Note: the PDK is modified. The flow below ran on IHP SG13G2 with a modified .lib file, in which the cells' delays, pin capacitances and power were randomly rescaled. The results are therefore not those of the original IHP SG13G2. The other PDK files (.lef, .gds, wire RC) are unchanged.

===== src/rtl/counter_updown_mod.sv =====
// Up/down counter over [0, MAX_VAL] with synchronous load, wrap or saturate at
// the boundaries, a registered boundary pulse, a load-clamp pulse and a sticky flag.
module counter_updown_mod #(
    parameter int unsigned      WIDTH     = 32,
    parameter logic [WIDTH-1:0] MAX_VAL   = {WIDTH{1'b1}},
    parameter logic [WIDTH-1:0] RESET_VAL = '0,
    parameter bit               SATURATE  = 1'b0
) (
    input  logic             i_clk,
    input  logic             i_rst,
    input  logic             i_en,
    input  logic             i_up,
    input  logic             i_load,
    input  logic [WIDTH-1:0] i_load_val,
    input  logic             i_clr_sticky,
    output logic [WIDTH-1:0] o_q,
    output logic             o_at_max,
    output logic             o_at_min,
    output logic             o_bound,
    output logic             o_load_err,
    output logic             o_bound_sticky
);

    if (WIDTH < 2) begin : g_bad_width
        $error("counter_updown_mod: WIDTH must be at least 2");
    end
    if (MAX_VAL == '0) begin : g_bad_max
        $error("counter_updown_mod: MAX_VAL must be at least 1");
    end
    if (RESET_VAL > MAX_VAL) begin : g_bad_reset
        $error("counter_updown_mod: RESET_VAL exceeds MAX_VAL");
    end

    logic [WIDTH-1:0] q_next;
    logic             hit_bound;
    logic             load_over;

    assign o_at_max = (o_q == MAX_VAL);
    assign o_at_min = (o_q == '0);

    // Load beats count; the >= / == compares keep the result inside [0, MAX_VAL]
    // without ever needing a carry bit.
    always_comb begin
        q_next    = o_q;
        hit_bound = 1'b0;
        load_over = 1'b0;
        if (i_load) begin
            if (i_load_val > MAX_VAL) begin
                q_next    = MAX_VAL;
                load_over = 1'b1;
            end else begin
                q_next = i_load_val;
            end
        end else if (i_en) begin
            if (i_up) begin
                if (o_q >= MAX_VAL) begin
                    hit_bound = 1'b1;
                    q_next    = SATURATE ? MAX_VAL : '0;
                end else begin
                    q_next = o_q + 1'b1;
                end
            end else begin
                if (o_q == '0) begin
                    hit_bound = 1'b1;
                    q_next    = SATURATE ? '0 : MAX_VAL;
                end else begin
                    q_next = o_q - 1'b1;
                end
            end
        end
    end

    always_ff @(posedge i_clk) begin
        if (i_rst) begin
            o_q            <= RESET_VAL;
            o_bound        <= 1'b0;
            o_load_err     <= 1'b0;
            o_bound_sticky <= 1'b0;
        end else begin
            o_q        <= q_next;
            o_bound    <= hit_bound;
            o_load_err <= load_over;
            // A new event outranks a clear issued in the same cycle.
            if (hit_bound) begin
                o_bound_sticky <= 1'b1;
            end else if (i_clr_sticky) begin
                o_bound_sticky <= 1'b0;
            end
        end
    end

`ifndef SYNTHESIS
    a_in_range: assert property (@(posedge i_clk) disable iff (i_rst)
        o_q <= MAX_VAL);
    a_bound_sticky: assert property (@(posedge i_clk) disable iff (i_rst)
        o_bound |-> o_bound_sticky);
    a_load_err_max: assert property (@(posedge i_clk) disable iff (i_rst)
        o_load_err |-> (o_q == MAX_VAL));
    if (!SATURATE) begin : g_wrap_prop
        a_up_wrap: assert property (@(posedge i_clk) disable iff (i_rst)
            (i_en && i_up && !i_load && o_q == MAX_VAL) |=> (o_q == '0));
    end
`endif

endmodule


===== config.mk =====
export PLATFORM = ihp-sg13g2
export DESIGN_NAME = counter_updown_mod
export DESIGN_NICKNAME = d
export VERILOG_FILES = /design/src/rtl/counter_updown_mod.sv
export SDC_FILE = /design/constraint.sdc
export NUM_CORES = 1
export LEC_CHECK = 0
export BUFFER_PORTS_ARGS = -buffer_cell sg13g2_buf_2
export CORE_UTILIZATION = 56
export CTS_CLUSTER_DIAMETER = 50
export DETAILED_ROUTE_END_ITERATION = 12
export LIB_FILES = /design/modified/sg13g2_stdcell_typ_1p20V_25C.lib
export PLACE_DENSITY = 0.83
export SLEW_MARGIN = 20
export SYNTH_ARGS = -nofsm -noshare
export SYNTH_HDL_FRONTEND = slang
export SYNTH_SLANG_ARGS = --single-unit

===== constraint.sdc =====
create_clock -name i_clk -period 1.1 [get_ports i_clk]
set_input_delay 0 -clock i_clk [delete_from_list [all_inputs] [get_ports i_clk]]
set_output_delay 0 -clock i_clk [all_outputs]
set_load 0.1 [all_outputs]

===== ihp-sg13g2_excerpts/config.mk =====
# From ihp-sg13g2/config.mk (excerpt)
# A value set with ?= is a default, which the design's own settings replace.
export DONT_USE_CELLS += \
sg13g2_lgcp_1 \
sg13g2_sighold \
sg13g2_slgcp_1 \
sg13g2_dfrbp_2
export CORE_MARGIN ?= 17.5
export PLACE_DENSITY ?= 0.65
export MIN_ROUTING_LAYER    ?= Metal2
export MAX_ROUTING_LAYER    ?= Metal5

===== ihp-sg13g2_excerpts/tech.lef =====
# From ihp-sg13g2/lef/sg13g2_tech.lef (excerpt)
LAYER Metal1
  TYPE ROUTING ;
  DIRECTION HORIZONTAL ;
  PITCH 0.42 ;
  WIDTH 0.16 ;
END Metal1
LAYER Metal2
  TYPE ROUTING ;
  DIRECTION VERTICAL ;
  PITCH 0.48 ;
  WIDTH 0.20 ;
END Metal2
LAYER Metal3
  TYPE ROUTING ;
  DIRECTION HORIZONTAL ;
  PITCH 0.42 ;
  WIDTH 0.20 ;
END Metal3
LAYER Metal4
  TYPE ROUTING ;
  DIRECTION VERTICAL ;
  PITCH 0.48 ;
  WIDTH 0.20 ;
END Metal4
LAYER Metal5
  TYPE ROUTING ;
  DIRECTION HORIZONTAL ;
  PITCH 0.42 ;
  WIDTH 0.20 ;
END Metal5
# From ihp-sg13g2/lef/sg13g2_stdcell.lef (excerpt)
SITE CoreSite
  CLASS CORE ;
  SIZE 0.48 BY 3.78 ;
END CoreSite

===== ihp-sg13g2_excerpts/setRC.tcl =====
# From ihp-sg13g2/setRC.tcl (excerpt)
# kohm/um and pF/um, for estimates until the routed wires are extracted.
set_layer_rc -layer Metal2 -resistance 2.53519E-03 -capacitance 1.69121E-04
set_layer_rc -layer Metal3 -resistance 1.54329E-03 -capacitance 1.82832E-04
set_layer_rc -layer Metal4 -resistance 6.31424E-04 -capacitance 1.66454E-04
set_layer_rc -layer Metal5 -resistance 6.84051E-04 -capacitance 8.57431E-05
set_wire_rc -signal -resistance 2.07259E-03 -capacitance 1.73072E-04
set_wire_rc -clock -resistance 2.48603E-03 -capacitance 1.44812E-04

===== ihp-sg13g2_excerpts/modified/cells.lib =====
/* Modified .lib (not the original IHP SG13G2 values) */
/* Excerpt of the modified library that the flow read. Cells: for some kinds of gate, the type with
   the most instances after synthesis of the first run. It also covers part of the worst setup path
   after layout of the first run. Delay tables are given for some arcs of that path, cut to the rows
   and columns near its slews and loads. Of an arc's conditions, only those that set its delay on
   the path are kept. The other tables are samples, cut to their first index points. Everything else
   is left out. */
/* /design/modified/sg13g2_stdcell_typ_1p20V_25C.lib (modified) */
library (sg13g2_stdcell_typ_1p20V_25C) {
  delay_model : table_lookup;
  capacitive_load_unit (1,pf);
  leakage_power_unit : "1pW";
  time_unit : "1ns";
  voltage_unit : "1V";
  nom_voltage : 1.2;
  power_lut_template (POWER_7x7ds1) {
    variable_1 : input_transition_time;
    variable_2 : total_output_net_capacitance;
  }
  lu_table_template (TIMING_DELAY_7x7ds1) {
    variable_1 : input_net_transition;
    variable_2 : total_output_net_capacitance;
  }
  power_lut_template (passive_POWER_7x1ds1) {
    variable_1 : input_transition_time;
  }
  cell (sg13g2_a21oi_1) {
    area : 9.072;
    cell_leakage_power : 117.911;
    pin (Y) {
      direction : "output";
      function : "!((A1*A2)+B1)";
      timing () {
        related_pin : "B1";
        timing_sense : negative_unate;
        timing_type : combinational;
        when : "(A1 * !A2)";
        cell_fall (TIMING_DELAY_7x7ds1) {
          index_1 ("0.0186, 0.0966");
          index_2 ("0.001, 0.0234, 0.039");
          values ( \
            "0.0126888, 0.0423813, 0.0621756", \
            "0.0251076, 0.0686981, 0.0902207" \
          );
        }
      }
      internal_power () {
        related_pin : "B1";
        rise_power (POWER_7x7ds1) {
          index_1 ("0.0186, 0.0966");
          index_2 ("0.001, 0.0234");
          values ( \
            "0.00227092, 0.00272402", \
            "0.00221073, 0.00247201" \
          );
        }
      }
    }
    pin (A1) {
      direction : "input";
      capacitance : 0.00253169;
      rise_capacitance : 0.00250817;
      fall_capacitance : 0.00255521;
    }
    pin (A2) {
      direction : "input";
      capacitance : 0.00256157;
      rise_capacitance : 0.00260049;
      fall_capacitance : 0.00252265;
    }
    pin (B1) {
      direction : "input";
      capacitance : 0.00241776;
      rise_capacitance : 0.00247699;
      fall_capacitance : 0.00235854;
    }
  }
  cell (sg13g2_and2_1) {
    area : 9.072;
    cell_leakage_power : 123.849;
    pin (X) {
      direction : "output";
      function : "(A*B)";
      timing () {
        related_pin : "A";
        timing_sense : positive_unate;
        timing_type : combinational;
        cell_rise (TIMING_DELAY_7x7ds1) {
          index_1 ("0.0966, 0.174");
          index_2 ("0.001, 0.0234");
          values ( \
            "0.0915931, 0.156468", \
            "0.111238, 0.176881" \
          );
        }
      }
    }
    pin (A) {
      direction : "input";
      capacitance : 0.00211032;
      rise_capacitance : 0.00211183;
      fall_capacitance : 0.00210881;
    }
    pin (B) {
      direction : "input";
      capacitance : 0.00210498;
      rise_capacitance : 0.00214928;
      fall_capacitance : 0.00206067;
    }
  }
  cell (sg13g2_buf_1) {
    area : 7.2576;
    cell_leakage_power : 161.063;
    pin (X) {
      direction : "output";
      function : "A";
    }
    pin (A) {
      direction : "input";
      capacitance : 0.00230866;
      rise_capacitance : 0.00233858;
      fall_capacitance : 0.00227873;
    }
  }
  cell (sg13g2_dfrbpq_1) {
    area : 48.9888;
    cell_leakage_power : 408.413;
    pin (Q) {
      direction : "output";
      function : "IQ";
      timing () {
        related_pin : "CLK";
        timing_sense : non_unate;
        timing_type : rising_edge;
        cell_rise (TIMING_DELAY_7x7ds1) {
          index_1 ("0.0186, 0.0966, 0.174");
          index_2 ("0.001, 0.0234, 0.039");
          values ( \
            "0.0750298, 0.106347, 0.127139", \
            "0.0930638, 0.124657, 0.145504", \
            "0.105385, 0.13692, 0.157762" \
          );
        }
      }
    }
    pin (CLK) {
      direction : "input";
      capacitance : 0.00207726;
      rise_capacitance : 0.00222701;
      fall_capacitance : 0.00190255;
      internal_power () {
        rise_power (passive_POWER_7x1ds1) {
          index_1 ("0.0186, 0.0966, 0.174");
          values ( \
            "0.010384, 0.0100209, 0.0100457" \
          );
        }
      }
    }
    pin (D) {
      direction : "input";
      capacitance : 0.00106471;
      rise_capacitance : 0.00105715;
      fall_capacitance : 0.00107229;
    }
    pin (RESET_B) {
      direction : "input";
      capacitance : 0.00381499;
      rise_capacitance : 0.00382244;
      fall_capacitance : 0.00380879;
    }
    ff (IQ,IQN) {
      clear : "RESET_B'";
      clocked_on : "CLK";
      next_state : "D";
    }
  }
  cell (sg13g2_dlygate4sd3_1) {
    area : 16.3296;
    pin (X) {
      direction : "output";
      function : "A";
      timing () {
        related_pin : "A";
        timing_sense : positive_unate;
        timing_type : combinational;
        cell_fall (TIMING_DELAY_7x7ds1) {
          index_1 ("0.0186, 0.0966, 0.174");
          index_2 ("0.001, 0.0234, 0.039");
          values ( \
            "0.236894, 0.288454, 0.314507", \
            "0.26537, 0.316914, 0.342626", \
            "0.289224, 0.34081, 0.366906" \
          );
        }
      }
    }
    pin (A) {
      direction : "input";
      capacitance : 0.00153179;
      rise_capacitance : 0.00151282;
      fall_capacitance : 0.00155076;
    }
  }
  cell (sg13g2_inv_1) {
    area : 5.4432;
    cell_leakage_power : 52.2927;
    pin (Y) {
      direction : "output";
      function : "!(A)";
      timing () {
        related_pin : "A";
        timing_sense : negative_unate;
        timing_type : combinational;
        cell_rise (TIMING_DELAY_7x7ds1) {
          index_1 ("0.0186, 0.0966");
          index_2 ("0.001, 0.0234, 0.039");
          values ( \
            "0.0131614, 0.054334, 0.0820077", \
            "0.0254934, 0.0815226, 0.110299" \
          );
        }
      }
    }
    pin (A) {
      direction : "input";
      capacitance : 0.00260938;
      rise_capacitance : 0.00265647;
      fall_capacitance : 0.0025623;
    }
  }
  cell (sg13g2_mux2_1) {
    area : 18.144;
    cell_leakage_power : 263.583;
    pin (X) {
      direction : "output";
      function : "(!S*A0)+(S*A1)";
      timing () {
        related_pin : "S";
        timing_sense : negative_unate;
        timing_type : combinational;
        when : "(A0 * !A1)";
        cell_rise (TIMING_DELAY_7x7ds1) {
          index_1 ("0.0186, 0.0966");
          index_2 ("0.001, 0.0234");
          values ( \
            "0.0612479, 0.0979461", \
            "0.0788974, 0.115651" \
          );
        }
      }
    }
    pin (A0) {
      direction : "input";
      capacitance : 0.00216883;
      rise_capacitance : 0.00220195;
      fall_capacitance : 0.0021357;
    }
    pin (A1) {
      direction : "input";
      capacitance : 0.00225;
      rise_capacitance : 0.00228298;
      fall_capacitance : 0.00221701;
    }
    pin (S) {
      direction : "input";
      capacitance : 0.00393924;
      rise_capacitance : 0.00397534;
      fall_capacitance : 0.00390314;
    }
  }
  cell (sg13g2_nand3_1) {
    area : 9.072;
    cell_leakage_power : 96.7751;
    pin (Y) {
      direction : "output";
      function : "!(A*B*C)";
      timing () {
        related_pin : "A";
        timing_sense : negative_unate;
        timing_type : combinational;
        cell_fall (TIMING_DELAY_7x7ds1) {
          index_1 ("0.0186, 0.0966");
          index_2 ("0.001, 0.0234, 0.039");
          values ( \
            "0.0360223, 0.147799, 0.224111", \
            "0.0569249, 0.178006, 0.254753" \
          );
        }
      }
    }
    pin (A) {
      direction : "input";
      capacitance : 0.00302376;
      rise_capacitance : 0.00306153;
      fall_capacitance : 0.00298599;
    }
    pin (B) {
      direction : "input";
      capacitance : 0.00315996;
      rise_capacitance : 0.00327066;
      fall_capacitance : 0.00304927;
    }
    pin (C) {
      direction : "input";
      capacitance : 0.00312813;
      rise_capacitance : 0.00325526;
      fall_capacitance : 0.00300099;
    }
  }
  cell (sg13g2_nor2_1) {
    area : 7.2576;
    cell_leakage_power : 116.093;
    pin (Y) {
      direction : "output";
      function : "!(A+B)";
    }
    pin (A) {
      direction : "input";
      capacitance : 0.00288865;
      rise_capacitance : 0.00286157;
      fall_capacitance : 0.00291572;
    }
    pin (B) {
      direction : "input";
      capacitance : 0.00277311;
      rise_capacitance : 0.00284313;
      fall_capacitance : 0.00270307;
    }
  }
  cell (sg13g2_nor4_2) {
    area : 21.7728;
    pin (Y) {
      direction : "output";
      function : "!(A+B+C+D)";
      timing () {
        related_pin : "B";
        timing_sense : negative_unate;
        timing_type : combinational;
        cell_rise (TIMING_DELAY_7x7ds1) {
          index_1 ("0.0966, 0.174, 0.3294");
          index_2 ("0.001, 0.0468");
          values ( \
            "0.112006, 0.346722", \
            "0.126041, 0.364771", \
            "0.14538, 0.398996" \
          );
        }
      }
    }
    pin (A) {
      direction : "input";
      capacitance : 0.00547094;
      rise_capacitance : 0.00540773;
      fall_capacitance : 0.00553413;
    }
    pin (B) {
      direction : "input";
      capacitance : 0.0054313;
      rise_capacitance : 0.00541482;
      fall_capacitance : 0.00544778;
    }
    pin (C) {
      direction : "input";
      capacitance : 0.00538846;
      rise_capacitance : 0.00541514;
      fall_capacitance : 0.00536177;
    }
    pin (D) {
      direction : "input";
      capacitance : 0.00525727;
      rise_capacitance : 0.00543275;
      fall_capacitance : 0.0050818;
    }
  }
  cell (sg13g2_o21ai_1) {
    area : 9.072;
    cell_leakage_power : 170.964;
    pin (Y) {
      direction : "output";
      function : "!((A1+A2)*B1)";
      timing () {
        related_pin : "B1";
        timing_sense : negative_unate;
        timing_type : combinational;
        when : "(!A1 * A2)";
        cell_fall (TIMING_DELAY_7x7ds1) {
          index_1 ("0.0186, 0.0966");
          index_2 ("0.001, 0.0234");
          values ( \
            "0.0195408, 0.0802694", \
            "0.032844, 0.105539" \
          );
        }
      }
      internal_power () {
        related_pin : "B1";
        rise_power (POWER_7x7ds1) {
          index_1 ("0.0186, 0.0966");
          index_2 ("0.001, 0.0234, 0.039");
          values ( \
            "0.00214041, 0.00278949, 0.00277986", \
            "0.00194658, 0.00249118, 0.00254044" \
          );
        }
      }
    }
    pin (A1) {
      direction : "input";
      capacitance : 0.00246123;
      rise_capacitance : 0.00252885;
      fall_capacitance : 0.00239361;
    }
    pin (A2) {
      direction : "input";
      capacitance : 0.00243864;
      rise_capacitance : 0.0025751;
      fall_capacitance : 0.00230217;
    }
    pin (B1) {
      direction : "input";
      capacitance : 0.00234303;
      rise_capacitance : 0.00240872;
      fall_capacitance : 0.00227734;
    }
  }
  cell (sg13g2_or3_1) {
    area : 12.7008;
    cell_leakage_power : 120.704;
    pin (X) {
      direction : "output";
      function : "(A+B+C)";
      timing () {
        related_pin : "A";
        timing_sense : positive_unate;
        timing_type : combinational;
        cell_rise (TIMING_DELAY_7x7ds1) {
          index_1 ("0.0186, 0.0966, 0.174");
          index_2 ("0.001, 0.0234, 0.039");
          values ( \
            "0.0477717, 0.0978258, 0.130171", \
            "0.0780271, 0.128373, 0.160689", \
            "0.0985969, 0.149751, 0.182039" \
          );
        }
      }
    }
    pin (A) {
      direction : "input";
      capacitance : 0.00241263;
      rise_capacitance : 0.00242247;
      fall_capacitance : 0.0024028;
    }
    pin (B) {
      direction : "input";
      capacitance : 0.0023507;
      rise_capacitance : 0.00238487;
      fall_capacitance : 0.00231652;
    }
    pin (C) {
      direction : "input";
      capacitance : 0.00223486;
      rise_capacitance : 0.00232443;
      fall_capacitance : 0.00214531;
    }
  }
  cell (sg13g2_tiehi) {
    area : 7.2576;
    cell_leakage_power : 48.1949;
    pin (L_HI) {
      direction : "output";
      function : "1";
    }
  }
  cell (sg13g2_xnor2_1) {
    area : 14.5152;
    cell_leakage_power : 204.505;
    pin (Y) {
      direction : "output";
      function : "!(A^B)";
      timing () {
        related_pin : "A";
        timing_sense : non_unate;
        timing_type : combinational;
        cell_rise (TIMING_DELAY_7x7ds1) {
          index_1 ("0.0186, 0.0966, 0.174");
          index_2 ("0.001, 0.0234");
          values ( \
            "0.0288299, 0.0987999", \
            "0.043427, 0.115849", \
            "0.052495, 0.130575" \
          );
        }
      }
    }
    pin (A) {
      direction : "input";
      capacitance : 0.00477852;
      rise_capacitance : 0.00480673;
      fall_capacitance : 0.00475031;
    }
    pin (B) {
      direction : "input";
      capacitance : 0.00432506;
      rise_capacitance : 0.00434317;
      fall_capacitance : 0.00430696;
    }
  }
}

# results with the modified .lib
# Word level (Yosys, flattened, before mapping)
# Index checks and enable logic that the tools add are counted.
dict set report op_classes {
  n_addsub 2
  n_eq_ne 1
  n_reduce_logical 3
  n_lt_le_gt_ge 1
  mux 12
}
# cell n
set ops {}
lappend ops {{$mux W32} 5}
lappend ops {{$add A32 B1 Y32 const B} 1}
lappend ops {{$eq A32 B32 Y1 const B} 1}
lappend ops {{$ge A32 B32 Y1 const B} 1}
lappend ops {{$logic_not A32 Y1} 1}
lappend ops {{$sub A32 B1 Y32 const B} 1}
lappend ops {{$mux W1} 7}
lappend ops {{$reduce_bool A2 Y1} 2}
dict set report totals {
  register_bits 34
  word_cells 22
}

# Depth between registers and ports, before layout
# Gate-level depths: netlist of the first run.
dict set report logic_depth {
  ltp_word 6
  depth_mapped 8
  depth_no_buf 6
}

# Least setup slack after synthesis of the first run
# Ideal clock, no wire load.
dict set report synth_timing {
  path_type {flip-flop to flip-flop}
  startpoint {register o_q[0]}
  endpoint {register o_bound_sticky}
  path_buffers 1
  setup_slack_ns -0.472
  arrival_time_ns 1.514
  path_stages_with_launch 8
  required_time_ns 1.042
  period_less_slack_ns 1.572
  cell_sequence {dfrbpq_1 buf_8 or3_1 nor4_2 nand4_1 nor4_2 a21oi_1 o21ai_1}
}
dict set report synth_between {
  elab_chain_cells 6
  elab_cells_between_ends 9
  classes_between {order compare: 1; mux: 6; reduce/logical: 2}
}
# item line
set synth_lines {}
lappend synth_lines {{from (decl)} 16} ;# output logic [WIDTH-1:0] o_q,
lappend synth_lines {{from (signal assigned)} 80} ;# o_q <= q_next;
lappend synth_lines {{$logic_not A32 Y1 *} -}
lappend synth_lines {{via o_at_min} 18} ;# output logic o_at_min,
lappend synth_lines {{$mux W1 *} 63} ;# if (o_q == '0) begin
lappend synth_lines {{$mux W1 *} 55} ;# if (i_up) begin
lappend synth_lines {{$mux W1 *} 54} ;# end else if (i_en) begin
lappend synth_lines {{$mux W1 *} 47} ;# if (i_load) begin
lappend synth_lines {{$mux W1 or $reduce_bool A2 Y1 (tied branches)} -}
lappend synth_lines {{to (signal assigned)} 78} ;# o_bound_sticky <= 1'b0;
lappend synth_lines {{to (signal assigned)} 85} ;# o_bound_sticky <= 1'b1;
lappend synth_lines {{to (signal assigned)} 87} ;# o_bound_sticky <= 1'b0;
lappend synth_lines {{to (decl)} 21} ;# output logic o_bound_sticky
# Mark *: on every way through the listed nets, which the timed path passes. The rest lies on a longest branch.
# A chain may end at the register's enable or synchronous reset.

# Final worst setup path of the first run
dict set report layout_timing {
  startpoint {register o_q[8]}
  endpoint {register o_q[15]}
}
dict set report layout_between {
  elab_chain_cells 5
  elab_cells_between_ends 9
  classes_between {add/sub: 2; order compare: 1; mux: 5; reduce/logical: 1}
}
# item line
set layout_lines {}
lappend layout_lines {{$sub A32 B1 Y32 (tied with other cells)} 67} ;# q_next = o_q - 1'b1;
lappend layout_lines {{$mux W32 (on tied branches)} {63, 56}}
lappend layout_lines {{$mux W32 *} 55}
lappend layout_lines {{$mux W32 *} 54}
lappend layout_lines {{$mux W32 *} 47}
# Mark *: on every way between the ends. The rest lies on a longest branch, timed or not. The select of a mux whose other input is x is not followed.

# Cells and area after synthesis of the first run, for the excerpt's cell types
# cell_type n total_area_um2
set synth_cell_usage {}
lappend synth_cell_usage {dfrbpq_1 34 1665.6}
lappend synth_cell_usage {o21ai_1 34 308.4}
lappend synth_cell_usage {a21oi_1 32 290.3}
lappend synth_cell_usage {nor2_1 29 210.5}
lappend synth_cell_usage {nand3_1 27 244.9}
lappend synth_cell_usage {buf_1 23 166.9}
lappend synth_cell_usage {or3_1 14 177.8}
lappend synth_cell_usage {xnor2_1 13 188.7}
lappend synth_cell_usage {inv_1 10 54.4}
lappend synth_cell_usage {and2_1 9 81.6}
lappend synth_cell_usage {mux2_1 7 127.0}
lappend synth_cell_usage {nor4_2 5 108.9}
lappend synth_cell_usage {tiehi 1 7.3}
lappend synth_cell_usage {{other types (19)} 130 1402.4}
lappend synth_cell_usage {{all cells} 368 5034.8}

# Worst setup path after layout of the first run, arc by arc
# With extracted wires. A load is pins plus wire; the timer also models wire resistance, so a delay can differ from the table's value at that load.
dict set report layout_path_start {
  path_type {flip-flop to flip-flop}
  launch_clock_arrival_ns 0.1386
}
# cell_type pins edges input_wire_delay_ns input_slew_ns fanout output_load_pF cell_delay_ns
set layout_path_arcs {}
lappend layout_path_arcs {dfrbpq_1 CLK->Q rise->rise 0.0000 0.0259 7 0.0289 0.1153}
lappend layout_path_arcs {nand3_1 A->Y rise->fall 0.0002 0.0590 3 0.0270 0.1807}
lappend layout_path_arcs {nor4_2 B->Y fall->rise 0.0007 0.1952 4 0.0144 0.1993}
lappend layout_path_arcs {and2_1 A->X rise->rise 0.0001 0.1653 3 0.0144 0.1482}
lappend layout_path_arcs {a21oi_1 B1->Y rise->fall 0.0001 0.0669 1 0.0092 0.0342}
lappend layout_path_arcs {mux2_1 S->X fall->rise 0.0001 0.0432 1 0.0063 0.0754}
lappend layout_path_arcs {o21ai_1 B1->Y rise->fall 0.0001 0.0229 1 0.0022 0.0236}
lappend layout_path_arcs {dlygate4sd3_1 A->X fall->fall 0.0000 0.0230 1 0.0019 0.2405}
dict set report layout_capture {
  arrival_time_ns 1.1572
  required_time_ns 1.1837
  setup_slack_ns 0.0265
}

# results with the modified .lib
==> results by stage, run 1 <==
Run status:
- The flow ran to the end, and the final reports show no timing, DRC or antenna violations.

Cells and area:
- In the layout the commonest cells are 73 x buf_2, 54 x buf_1, 34 x o21ai_1, 34 x tiehi, 32 x a21oi_1.
- The commonest non-fill, non-tap cell in the layout is buf_2.
- The area added between synthesis and finish is 34.13%.
- The share of layout cells above drive strength 1 is 0.1842.
- The post-layout instance area is around 0.0068 mm2.
- The number of fillers in the final layout is approximately 370.
- The repair_antennas step left the layout with diodes totalling 0.
- The share of the core filled with cells in the final layout is 0.7872.
- The net count of the finished layout is 576.

Critical path:
- The worst register-to-register path begins at o_q[8].
- The setup path with the least slack is of type flop to flop.
- Tracing the worst setup path back leads to its startpoint at o_q[8].
- STA puts the critical path data arrival time at 1.16 ns.
- The critical register-to-register path endpoint is o_q[15].
- In this run the worst path has a maximum fanout of 7.
- The setup check on the worst reg-to-reg path leaves a slack of 0.03 ns.
- Walking the worst path, the cells encountered are nand3_1 -> nor4_2 -> and2_1 -> a21oi_1 -> mux2_1 -> o21ai_1 -> dlygate4sd3_1.
- The kind of end point of the critical path is a flop.
- The worst endpoint required time is between 1 and 1.5 ns.
- In this design, the stage delay of the slowest critical-path cell is 0.24 ns.
- The worst reg-to-reg path cell count is 7.
- Among all stages on the critical path, the largest delay is contributed by dlygate4sd3_1.
- The kind of start point of the critical path is a flop.

Routing:
- For this run, design rule violations remaining after detail routing come to 0.
- The average detailed-routed wire length per instance is ~23 um.
- The total length of routed wires is between 10,000 and 15,000 um.
- The detail route stage leaves a number of antenna-violating nets equal to 0.
- The routed layout has 3,361 vias.
- The initial detailed-routing violation count is 289.
- The first TritonRoute pass finished after 4 iterations.
- The via count normalized by instance count is slightly above 6.

Timing:
- Subtracting the final worst setup slack from the clock period gives roughly 1.1 ns.
- The final worst-path setup slack is around 0.027 ns.
- The slew at the pin closest to its max-slew limit is 0.2630 ns.
- The number of hold violations in the final report is 0.
- The worst slew margin relative to its limit is 0.8951.
- The count of final max-slew check failures was 0.
- The max-fanout violation count is 0.
- The final count of negative-setup-slack endpoints is 0.
- The summed negative setup slack over all endpoints is 0 ns.
- Clock skew on the completed layout was measured at between 0.005 and 0.006 ns.
- Dividing the final minimum period by the clock period gives 0.9759.
- Based on the critical path, the design can be clocked at up to just over 900 MHz.

Floorplan:
- The die outline width is 129.8 um.
- Row generation in the floorplan step produced 24 rows.
- During I/O placement, the number of pins put on the boundary was 75.
- The placeable core region is ~0.0086 mm2.
- The overall die height is 129.8 um.
- During tapcell insertion the tool placed 0 well taps.
- The die covers approximately 0.017 mm2.
- The initial utilization of the core area, before any placement, comes to 0.5869.

Placement:
- Routability-driven placement finished with a final weighted congestion of around 0.52.
- The HPWL reported at the end of detailed placement is between 9000 and 10,000 um.
- At the placement stage, the worst setup path has a slack of approximately 0.10 ns.
- The number of input and output port buffers inserted is 73.
- The cell area after placement is 0.005997 mm2.

Logic synthesis:
- In the synthesized netlist, the number of instances is 368.
- Among all flip-flop cells after synthesis, the most frequent one is dfrbpq_1.
- Each instance of the synthesized netlist takes up on average roughly 14 um2.
- Of the synthesized area, sequential elements account for 0.3308.
- The number of different library cells in the post-synthesis netlist is 32.
- Synthesis inferred 34 register bits.
- The number of warnings reported in the yosys synthesis log is 1.
- The cell area that synthesis handed to floorplanning was between 0.005 and 0.006 mm2.

GRT:
- The first global-routing pass estimated 19,970 um of wire.
- Across every metal layer, demand over resource in global routing totals 0.1012.
- For this run the aggregate overflow at the end of global routing stands at 0.
- The number of global-route vias before repair is around 3,200.
- The initial antenna violation count is 0.
- Entering global routing, the biggest net connects 9 pins.

Clock tree:
- Clock-pin slew was measured on the worst setup and hold paths at 0.03 ns.
- The master cell of the clock root buffer is buf_4.
- The maximum clock insertion buffer count is 2.
- TritonCTS built the clock tree.
- The clock latency on the worst-skew pair is 0.14 ns.
- The tree built by TritonCTS fans out to 34 sinks.
- Buffers inserted during clock tree synthesis total 9.
- The H-tree was split into 3 levels.

Power:
- The worst-case IR drop observed on VDD is between 5000 and 6000 uV.
- The total power density per cell area is roughly 500 mW/mm2.
- For this design the static power due to leakage is 0.1638 uW.
- After layout, the design draws a total of ~3300 uW.

Worst hold path:
- The startpoint identified for the worst hold timing path is i_load_val[13].
- The number of stages on the worst hold path is 3.
- The min-delay analysis places its worst path in the category primary input to flop.
- The path with the worst hold slack has its endpoint at o_q[13].

Flow run:
- The max capacitance violation total is 0.
[cells in the mapped netlist, types with 12 or more instances]
master	number	area [um2]
dfrbpq_1	34	1666
o21ai_1	34	308.4
a21oi_1	32	290.3
nor2_1	29	210.5
nand3_1	27	244.9
nand2_1	24	174.2
nor3_1	24	217.7
buf_1	23	166.9
nand4_1	18	196.0
or3_1	14	177.8
xnor2_1	13	188.7
nor4_1	12	130.6
[how the worst max path moves through the flow]
| stage | end | depth (start not counted) |
|---|---|---|
| 2_1_floorplan | o_bound_sticky | 7 |
| 3_3_place_gp | o_bound_sticky | 7 |
| 3_5_place_dp | o_bound_sticky | 7 |
| 4_1_cts | o_q[15] | 7 |
| 5_1_grt | o_q[15] | 7 |
| 6_report | o_q[15] | 7 |
[area by class of cell]
| type | count | area [um2] | area share |
|---|---|---|---|
| tie cells | 35 | 254.0 | 0.03761 |
| flip-flops and latches | 34 | 1677 | 0.2483 |
| clock buffers | 16 | 181.4 | 0.02687 |
| multi-input cells | 296 | 3066 | 0.4541 |
| inverters | 10 | 54.43 | 0.008060 |
| repair buffers | 152 | 1520 | 0.2251 |
[per-layer routing]
layer,up-vias,wire length [um],GRT usage
Metal5,-,29,0
Metal4,5,1120,0.008811
Metal3,187,5287,0.1459
Metal2,1482,6304,0.2668
Metal1,1687,-,-
[where the power goes]
part | switching [uW] | internal [uW]
Clock | 294 | 409
Combinational | 542 | 314
Sequential | 76.1 | 1660
Total | 912 | 2390
[repair_timing]
| action | CTS | global route |
|---|---|---|
| pin swaps | 2 | 7 |
| setup buffers | 0 | 11 |
| resized for setup | 0 | 1 |
| hold endpoints to repair | 27 | 0 |
| hold buffers | 29 | 0 |
| setup endpoints to repair | 1 | 5 |
[sequential cells by signal, summed over array words and instances, names as in the netlist]
name and count:
o_q 32, o_bound_sticky 1, o_bound 1
[per-stage QoR]
stage,std cells,hold slack (ns)
6_report,543,0.01597
5_1_grt,543,0.007090
4_1_cts,532,0.008167
3_5_place_dp,487,0.1061
3_3_place_gp,487,0.1019
2_1_floorplan,401,0.05958
[worst max-delay path, delay by kind of cell, from the launching register on]
family / cells / cell delay [ns]
muxes: 1 / 0.08
buffers and inverters: 1 / 0.24
AOI/OAI and AO/OA: 2 / 0.05
and+or+nand+nor: 3 / 0.53
DFF: 1 / 0.12
[cell families (layout without fill, tap and decap cells)]
logic type,Yosys count,in the layout,synth area share
buffers and inverters,36,178,0.05802
DFF,34,34,0.3308
and+or+nand+nor,195,195,0.3874
xor gates and xnor gates,20,20,0.05766
muxes,7,7,0.02523
AOI/OAI and AO/OA,74,74,0.1380
other,2,35,0.002883
Power figures use the tool's default switching activity.
==> inputs of run 2 (changes only) <==
--- a/config.mk
+++ b/config.mk
@@ -10,7 +10,7 @@
 export CTS_CLUSTER_DIAMETER = 50
 export DETAILED_ROUTE_END_ITERATION = 12
 export LIB_FILES = /design/modified/sg13g2_stdcell_typ_1p20V_25C.lib
-export PLACE_DENSITY = 0.83
+export PLACE_DENSITY = 0.89
 export SLEW_MARGIN = 20
 export SYNTH_ARGS = -nofsm -noshare
 export SYNTH_HDL_FRONTEND = slang
# results with the modified .lib
==> results by stage, run 2 (synthesis results as in run 1) <==
Run status:
- The flow ran to the end, and the final reports show no timing, DRC or antenna violations.

Timing:
- The period utilization is 0.9496 (-0.02632).
- The summed negative setup slack over all endpoints came to 0 ns (unchanged).
- The final count of negative-setup-slack endpoints is 0 (unchanged).
- The slew at the pin closest to its max-slew limit was 0.2624 ns (-0.0006125 ns).
- The number of hold violations in the final report was 0 (unchanged).
- The max-fanout violation count is 0 (unchanged).
- The worst clock skew came to 0.003145 ns (-0.002279 ns).
- The count of final max-slew check failures is 0 (unchanged).
- The shortest clock period the worst path allows after layout is 1.045 ns (-0.02896 ns).
- The worst slew margin relative to its limit was 0.8954 (about the same).
- The highest clock rate was 957.4 MHz (+2.8%).

Placement:
- The cell area after placement is 0.005997 mm2 (unchanged).
- The number of input and output port buffers inserted is 73 (unchanged).
- The routability-driven placement congestion ratio is 0.5259 (+0.44%).
- The HPWL reported at the end of detailed placement is 10,110 um (+3.9%).

Critical path:
- The startpoint of the most critical register-to-register path is o_q[6].
- The class of the most critical setup path is flop to output port.
- The worst endpoint required time is 1.10 ns (-0.08 ns).
- The critical register-to-register path endpoint is o_q[21].
- The data arrival time at the worst-slack endpoint came to 1.04 ns (-0.12 ns).
- STA classifies the critical path endpoint as an output port.
- STA classifies the critical path startpoint as a flop.
- The largest fanout on the critical path is 5 (-2).
- The register-to-register setup slack is 0.10 ns (+0.07 ns).
- The worst reg-to-reg path cell count is 5 (-2).

Clock tree:
- The H-tree level count is 3 (unchanged).
- The clock transition at the registers of the reported paths is 0.02 ns (about the same).
- The master cell of the clock root buffer is buf_4.
- The clock sink total was 34 (unchanged).
- The maximum clock insertion buffer count is 2 (unchanged).
- The number of buffers inserted during clock tree synthesis is 9 (unchanged).
- The clock latency on the worst-skew pair was 0.14 ns (about the same).
- TritonCTS built the clock tree.

Cells and area:
- The flip-flop count of the largest register, all copies and words added is 32 (unchanged).
- The largest registers in the layout are o_q x32, o_bound x1, o_bound_sticky x1.
- Leaving out fill and tap cells, the most frequent cells in the layout are 76 x buf_2, 52 x buf_1, 34 x o21ai_1, 34 x tiehi, 32 x a21oi_1.
- The number of fillers in the final layout is 364 (-1.9%).
- The number of diodes is 0 (unchanged).
- The area taken by multi-input logic gates is 0.003066 mm2 (unchanged).
- Leaving out fill and tap cells, the most frequent cell in the layout is buf_2.
- The post-layout instance area is 0.006739 mm2 (-0.22%).
- The largest register by flop count is o_q.
- The share of layout cells above drive strength 1 came to 0.1845 (+0.0003398).
- The final-stage net count came to 576 (unchanged).
- The area growth from synthesis to layout is 33.84%.
- The area taken by flip-flops and latches is 0.001677 mm2 (unchanged).

Routing:
- The total length of routed wires was 13,450 um (+5.6%).
- The post-detailed-route DRC marker count is 0 (unchanged).
- The average detailed-routed wire length per instance was 24.82 um (+5.8%).
- The initial detailed-routing violation count is 351 (+21%).
- The number of antenna-violating nets in the routed design was 0 (unchanged).
- The detailed-route via count came to 3,447 (+2.6%).
- The detailed-router iteration count before antenna repair is 5 (+1).
- The via count normalized by instance count was 6.360 (+2.7%).

Power:
- The cell-internal power came to 2379 uW (-0.41%).
- The fraction of power consumed by combinational cells is 0.262 (+0.003).
- The sequential fraction of design power is 0.531 (+0.004).
- The clock share of power was 0.206 (-0.007).
- The total power density per cell area came to 487.8 mW/mm2 (-0.18%).
- The worst ir drop on vdd is 5584 uV (-4.4%).
- The switching part of the total was 0.2764 (about the same).
- The power spent charging and discharging nets was 908.6 uW (-0.35%).
- The total leakage power is 0.1644 uW (+0.40%).

GRT:
- The total grt overflow is 0 (unchanged).
- The global-route wire length before repair is 21,280 um (+6.6%).
- The initial antenna violation count is 0 (unchanged).
- The maximum number of pins on one net before global-route repair came to 9 (unchanged).
- The number of global-route vias before repair was 3,282 (+3.7%).
- The all-layer global routing usage is 0.1090 (+0.007814).

Floorplan:
- The inserted tap cell count is 0 (unchanged).
- The number of top-level design ports is 75 (unchanged).
- The full die area is 0.01685 mm2 (unchanged).
- The overall die height was 129.8 um (unchanged).
- The placeable core region is 0.008578 mm2 (unchanged).
- The number of core rows is 24 (unchanged).
- The effective utilization at floorplan is 0.5869 (unchanged).
- The die outline width is 129.8 um (unchanged).

Flow run:
- The max capacitance violation total is 0 (unchanged).

Worst hold path:
- The startpoint of the tightest hold check path is i_load_val[31].
- In this run the worst hold path is classified as primary input to flop.
- The number of stages on the worst hold path is 3 (unchanged).
- The worst hold path terminates at o_q[31].
==> run 2: cell count changes in the layout (fill, tap and decap cells not counted) <==
cell           change
dlygate4sd3_1      +1
buf_2              +3
buf_1              -2
buf_4              -3
==> run 2: per-stage QoR <==
step	hold WS, ns	utilization	std cells	setup slack (ns)	total power (uW)
after floorplan	0.05958	-	401	-0.3806	2320
after global placement	0.09588	0.6990	487	0.1894	2498
after detailed placement	0.09813	0.6990	487	0.1074	2519
after CTS	0.006313	0.7745	531	0.02099	3272
after global routing	0.02681	0.7855	542	-0.006902	3429
final	0.02663	0.7855	542	0.05546	3287
==> run 2: what timing repair did <==
action / in CTS / in global routing
hold endpoints to repair: 28 / 1
hold buffers: 29 / 1
setup buffers: 0 / 10
setup endpoints to repair: 0 / 3
gates resized for setup: 0 / 0
==> run 2: worst max-delay path by stage <==
| stage | startpoint | to | slack, ns | depth (start not counted) |
|---|---|---|---|---|
| after floorplan | o_q[0] | o_bound_sticky | -0.38 | 7 |
| after global placement | o_q[4] | o_q[17] | 0.19 | 6 |
| after detailed placement | o_q[6] | o_q[31] | 0.11 | 6 |
| after CTS | o_q[1] | o_at_min | 0.02 | 5 |
| after global routing | o_q[1] | o_at_min | -0.007 | 6 |
| final | o_q[1] | o_at_min | 0.06 | 6 |
==> run 2: cell type report <==
| class | count | share of cell area |
|---|---|---|
| tie | 35 | 0.03770 |
| inverter | 10 | 0.008078 |
| sequential | 34 | 0.2488 |
| timing repair buffer | 152 | 0.2246 |
| clock buffer | 15 | 0.02585 |
| multi-input combinational | 296 | 0.4550 |
==> run 2: power groups by stage <==
stage | Sequential (uW) | Combinational [uW] | Clock (uW)
CTS | 1740 | 837 | 691
finish | 1750 | 862 | 679
detailed placement | 1750 | 765 | 0
global placement | 1750 | 751 | 0
global route | 1760 | 916 | 758
floorplan | 2000 | 323 | 0
==> run 2: critical path, cell delays in order, from the launching register on <==
cell      delay, ns
dfrbpq_2       0.10
or3_1          0.14
nor4_2         0.19
nand4_1        0.13
buf_2          0.08
nor4_2         0.11
buf_2          0.17
==> run 2: metal layers <==
layer | routed length [um] | global-route usage
Metal2 | 6744 | 0.2927
Metal3 | 5457 | 0.1539
Metal4 | 1226 | 0.008535
Metal5 | 22 | 0
==> inputs of run 3 (changes only) <==
--- a/config.mk
+++ b/config.mk
@@ -6,11 +6,11 @@
 export NUM_CORES = 1
 export LEC_CHECK = 0
 export BUFFER_PORTS_ARGS = -buffer_cell sg13g2_buf_2
-export CORE_UTILIZATION = 56
+export CORE_UTILIZATION = 45
 export CTS_CLUSTER_DIAMETER = 50
 export DETAILED_ROUTE_END_ITERATION = 12
 export LIB_FILES = /design/modified/sg13g2_stdcell_typ_1p20V_25C.lib
-export PLACE_DENSITY = 0.89
+export PLACE_DENSITY = 0.74
 export SLEW_MARGIN = 20
 export SYNTH_ARGS = -nofsm -noshare
 export SYNTH_HDL_FRONTEND = slang
# results with the modified .lib
==> results by stage, run 3 (synthesis results as in run 1) <==
Run status:
- The flow ran to the end, and the final reports show no timing, DRC or antenna violations.

Power:
- The total power density per cell area is 494.0 mW/mm2 (+1.3%).
- The worst ir drop on vdd is 7487 uV (+34%).
- The total power after layout is 3309 uW (+0.67%).
- The total leakage power was 0.2663 uW (+62%).

Clock tree:
- The clock sink total is 34 (unchanged).
- The number of buffers inserted during clock tree synthesis is 9 (unchanged).
- The master cell of the clock root buffer is buf_4.
- The clock latency on the worst-skew pair is 0.14 ns (about the same).
- The clock transition at the registers of the reported paths is 0.03 ns (about the same).
- The maximum clock insertion buffer count is 2 (unchanged).
- The post-cts gate resize count was 0 (unchanged).
- The H-tree level count came to 3 (unchanged).
- The CTS tree is built.

Routing:
- The detailed-route via count was 3,222 (-6.5%).
- The average detailed-routed wire length per instance is 24.20 um (-2.5%).
- The via count normalized by instance count is 6.011 (-5.5%).
- The total length of routed wires was 12,970 um (-3.5%).
- The detailed-routed wire length on Metal3 was 5759 um (+5.5%).
- The sum of routed wire segments on Metal2 came to 6674 um (-1.0%).
- The post-detailed-route DRC marker count came to 0 (unchanged).
- The number of antenna-violating nets in the routed design is 0 (unchanged).
- The detailed-router iteration count before antenna repair is 4 (-1).
- The Metal4 layer wire length in the routed design was 539 um (-56%).
- The initial detailed-routing violation count came to 184 (-48%).

GRT:
- The maximum number of pins on one net before global-route repair was 9 (unchanged).
- The all-layer global routing usage is 0.08941 (-0.01958).
- The initial antenna violation count is 0 (unchanged).
- The number of global-route vias before repair was 3,261 (-0.64%).
- The total grt overflow came to 0 (unchanged).
- The global-route wire length before repair is 20,370 um (-4.3%).

Floorplan:
- The number of core rows is 27 (+13%).
- The inserted tap cell count came to 0 (unchanged).
- The full die area was 0.01982 mm2 (+18%).
- The die outline width was 140.8 um (+8.4%).
- The placeable core region is 0.01073 mm2 (+25%).
- The effective utilization at floorplan is 0.4693 (-0.1176).
- The overall die height came to 140.8 um (+8.4%).
- The number of top-level design ports is 75 (unchanged).

Critical path:
- The worst reg-to-reg path cell count was 6 (+1).
- The largest fanout on the critical path was 6 (+1).
- The data arrival time at the worst-slack endpoint is 1.03 ns (about the same).
- STA classifies the critical path endpoint as an output port.
- The class of the most critical setup path is flop to output port.
- The kind of start point of the critical path is a flop.
- The worst endpoint required time came to 1.10 ns (about the same).

Timing:
- The highest clock rate came to 973.6 MHz (+1.7%).
- The number of hold violations in the final report was 0 (unchanged).
- The period utilization is 0.9338 (-0.01582).
- The worst slew margin relative to its limit was 0.8951 (about the same).
- Setup repair after global routing left no endpoint under its margin.
- The count of final max-slew check failures is 0 (unchanged).
- The shortest clock period the worst path allows after layout is 1.027 ns (-0.01740 ns).
- The final count of negative-setup-slack endpoints is 0 (unchanged).
- The final hold slack was 0.01721 ns (-0.009417 ns).
- The slew at the pin closest to its max-slew limit is 0.2630 ns (+0.0006294 ns).
- The worst clock skew is 0.003374 ns (+0.0002285 ns).
- The max-fanout violation count came to 0 (unchanged).

Cells and area:
- The largest registers in the layout are o_q x32, o_bound x1, o_bound_sticky x1.
- The number of diodes is 0 (unchanged).
- The flip-flop count of the largest register, all copies and words added is 32 (unchanged).
- The top cell types in the final layout, fill and taps aside, are 75 x buf_2, 46 x buf_1, 34 x o21ai_1, 34 x tiehi, 32 x a21oi_1.
- o_q holds more flip-flops than any other register.
- The share of layout cells above drive strength 1 is 0.1884 (+0.003931).
- The share of the core filled with cells in the final layout came to 0.6244 (-0.1611).
- Leaving out fill and tap cells, the most frequent cell in the layout is buf_2.
- The area growth from synthesis to layout is 33.04%.
- The number of fillers in the final layout is 608 (+67%).
- The final-stage net count is 569 (-1.2%).

Worst hold path:
- The type of the worst min-delay path is primary input to flop.
- The number of stages on the worst hold path is 4 (+1).

Flow run:
- The max capacitance violation total came to 0 (unchanged).

Placement:
- The routability-driven placement congestion ratio came to 0.5197 (-1.2%).
- The number of input and output port buffers inserted was 73 (unchanged).
- The HPWL reported at the end of detailed placement came to 10,210 um (+1.0%).
[run 3: where the power goes]
part / internal (uW) / switching, uW / total, uW
clock network: 409 / 300 / 709
logic: 315 / 543 / 858
registers: 1660 / 77.4 / 1740
total: 2390 / 920 / 3310
[run 3: worst paths after layout]
kind,from,endpoint,slack [ns]
worst max-delay path,o_q[6],o_at_min,0.07
worst min-delay path,i_load_val[7],o_q[7],0.02
worst max register to register,o_q[3],o_q[31],0.11
worst min register to register,o_bound_sticky,o_bound_sticky,0.16
[run 3: routing by layer]
metal	global-route usage	vias up	share of wire
Metal1	-	1659	-
Metal2	0.2218	1456	0.51
Metal3	0.1437	107	0.44
Metal4	0.001175	0	0.042
Metal5	0	-	0
[run 3: critical path: stages (launching register included)]
cell and delay, ns:
dfrbpq_1 0.10, buf_1 0.07, nor4_1 0.23, nand4_1 0.13, buf_2 0.08, nor4_2 0.10, buf_2 0.17
[run 3: metrics by stage]
step	cell area [um2]	TNS, ns	std cells	worst slack [ns]
floorplan	5289	-0.9108	401	-0.3806
global placement	6013	0	488	0.1718
detailed placement	6013	0	488	0.1260
CTS	6652	0	532	0.01263
global route	6699	0	536	0.01703
finish	6699	0	536	0.07286
[run 3: final cells by class]
class                   instances  area (um2)  area share
flip-flops and latches         34        1677      0.2503
multi-input cells             296        3066      0.4577
tie cells                      35       254.0     0.03792
clock buffers                  16       181.4     0.02709
inverters                      10       54.43    0.008126
repair buffers                145        1466      0.2189
[run 3: repair_timing]
| action | 4_1_cts | 5_1_grt |
|---|---|---|
| endpoints found under the setup margin | 0 | 2 |
| setup buffers | 0 | 3 |
| hold buffers | 28 | 1 |
| endpoints found under the hold margin | 27 | 1 |
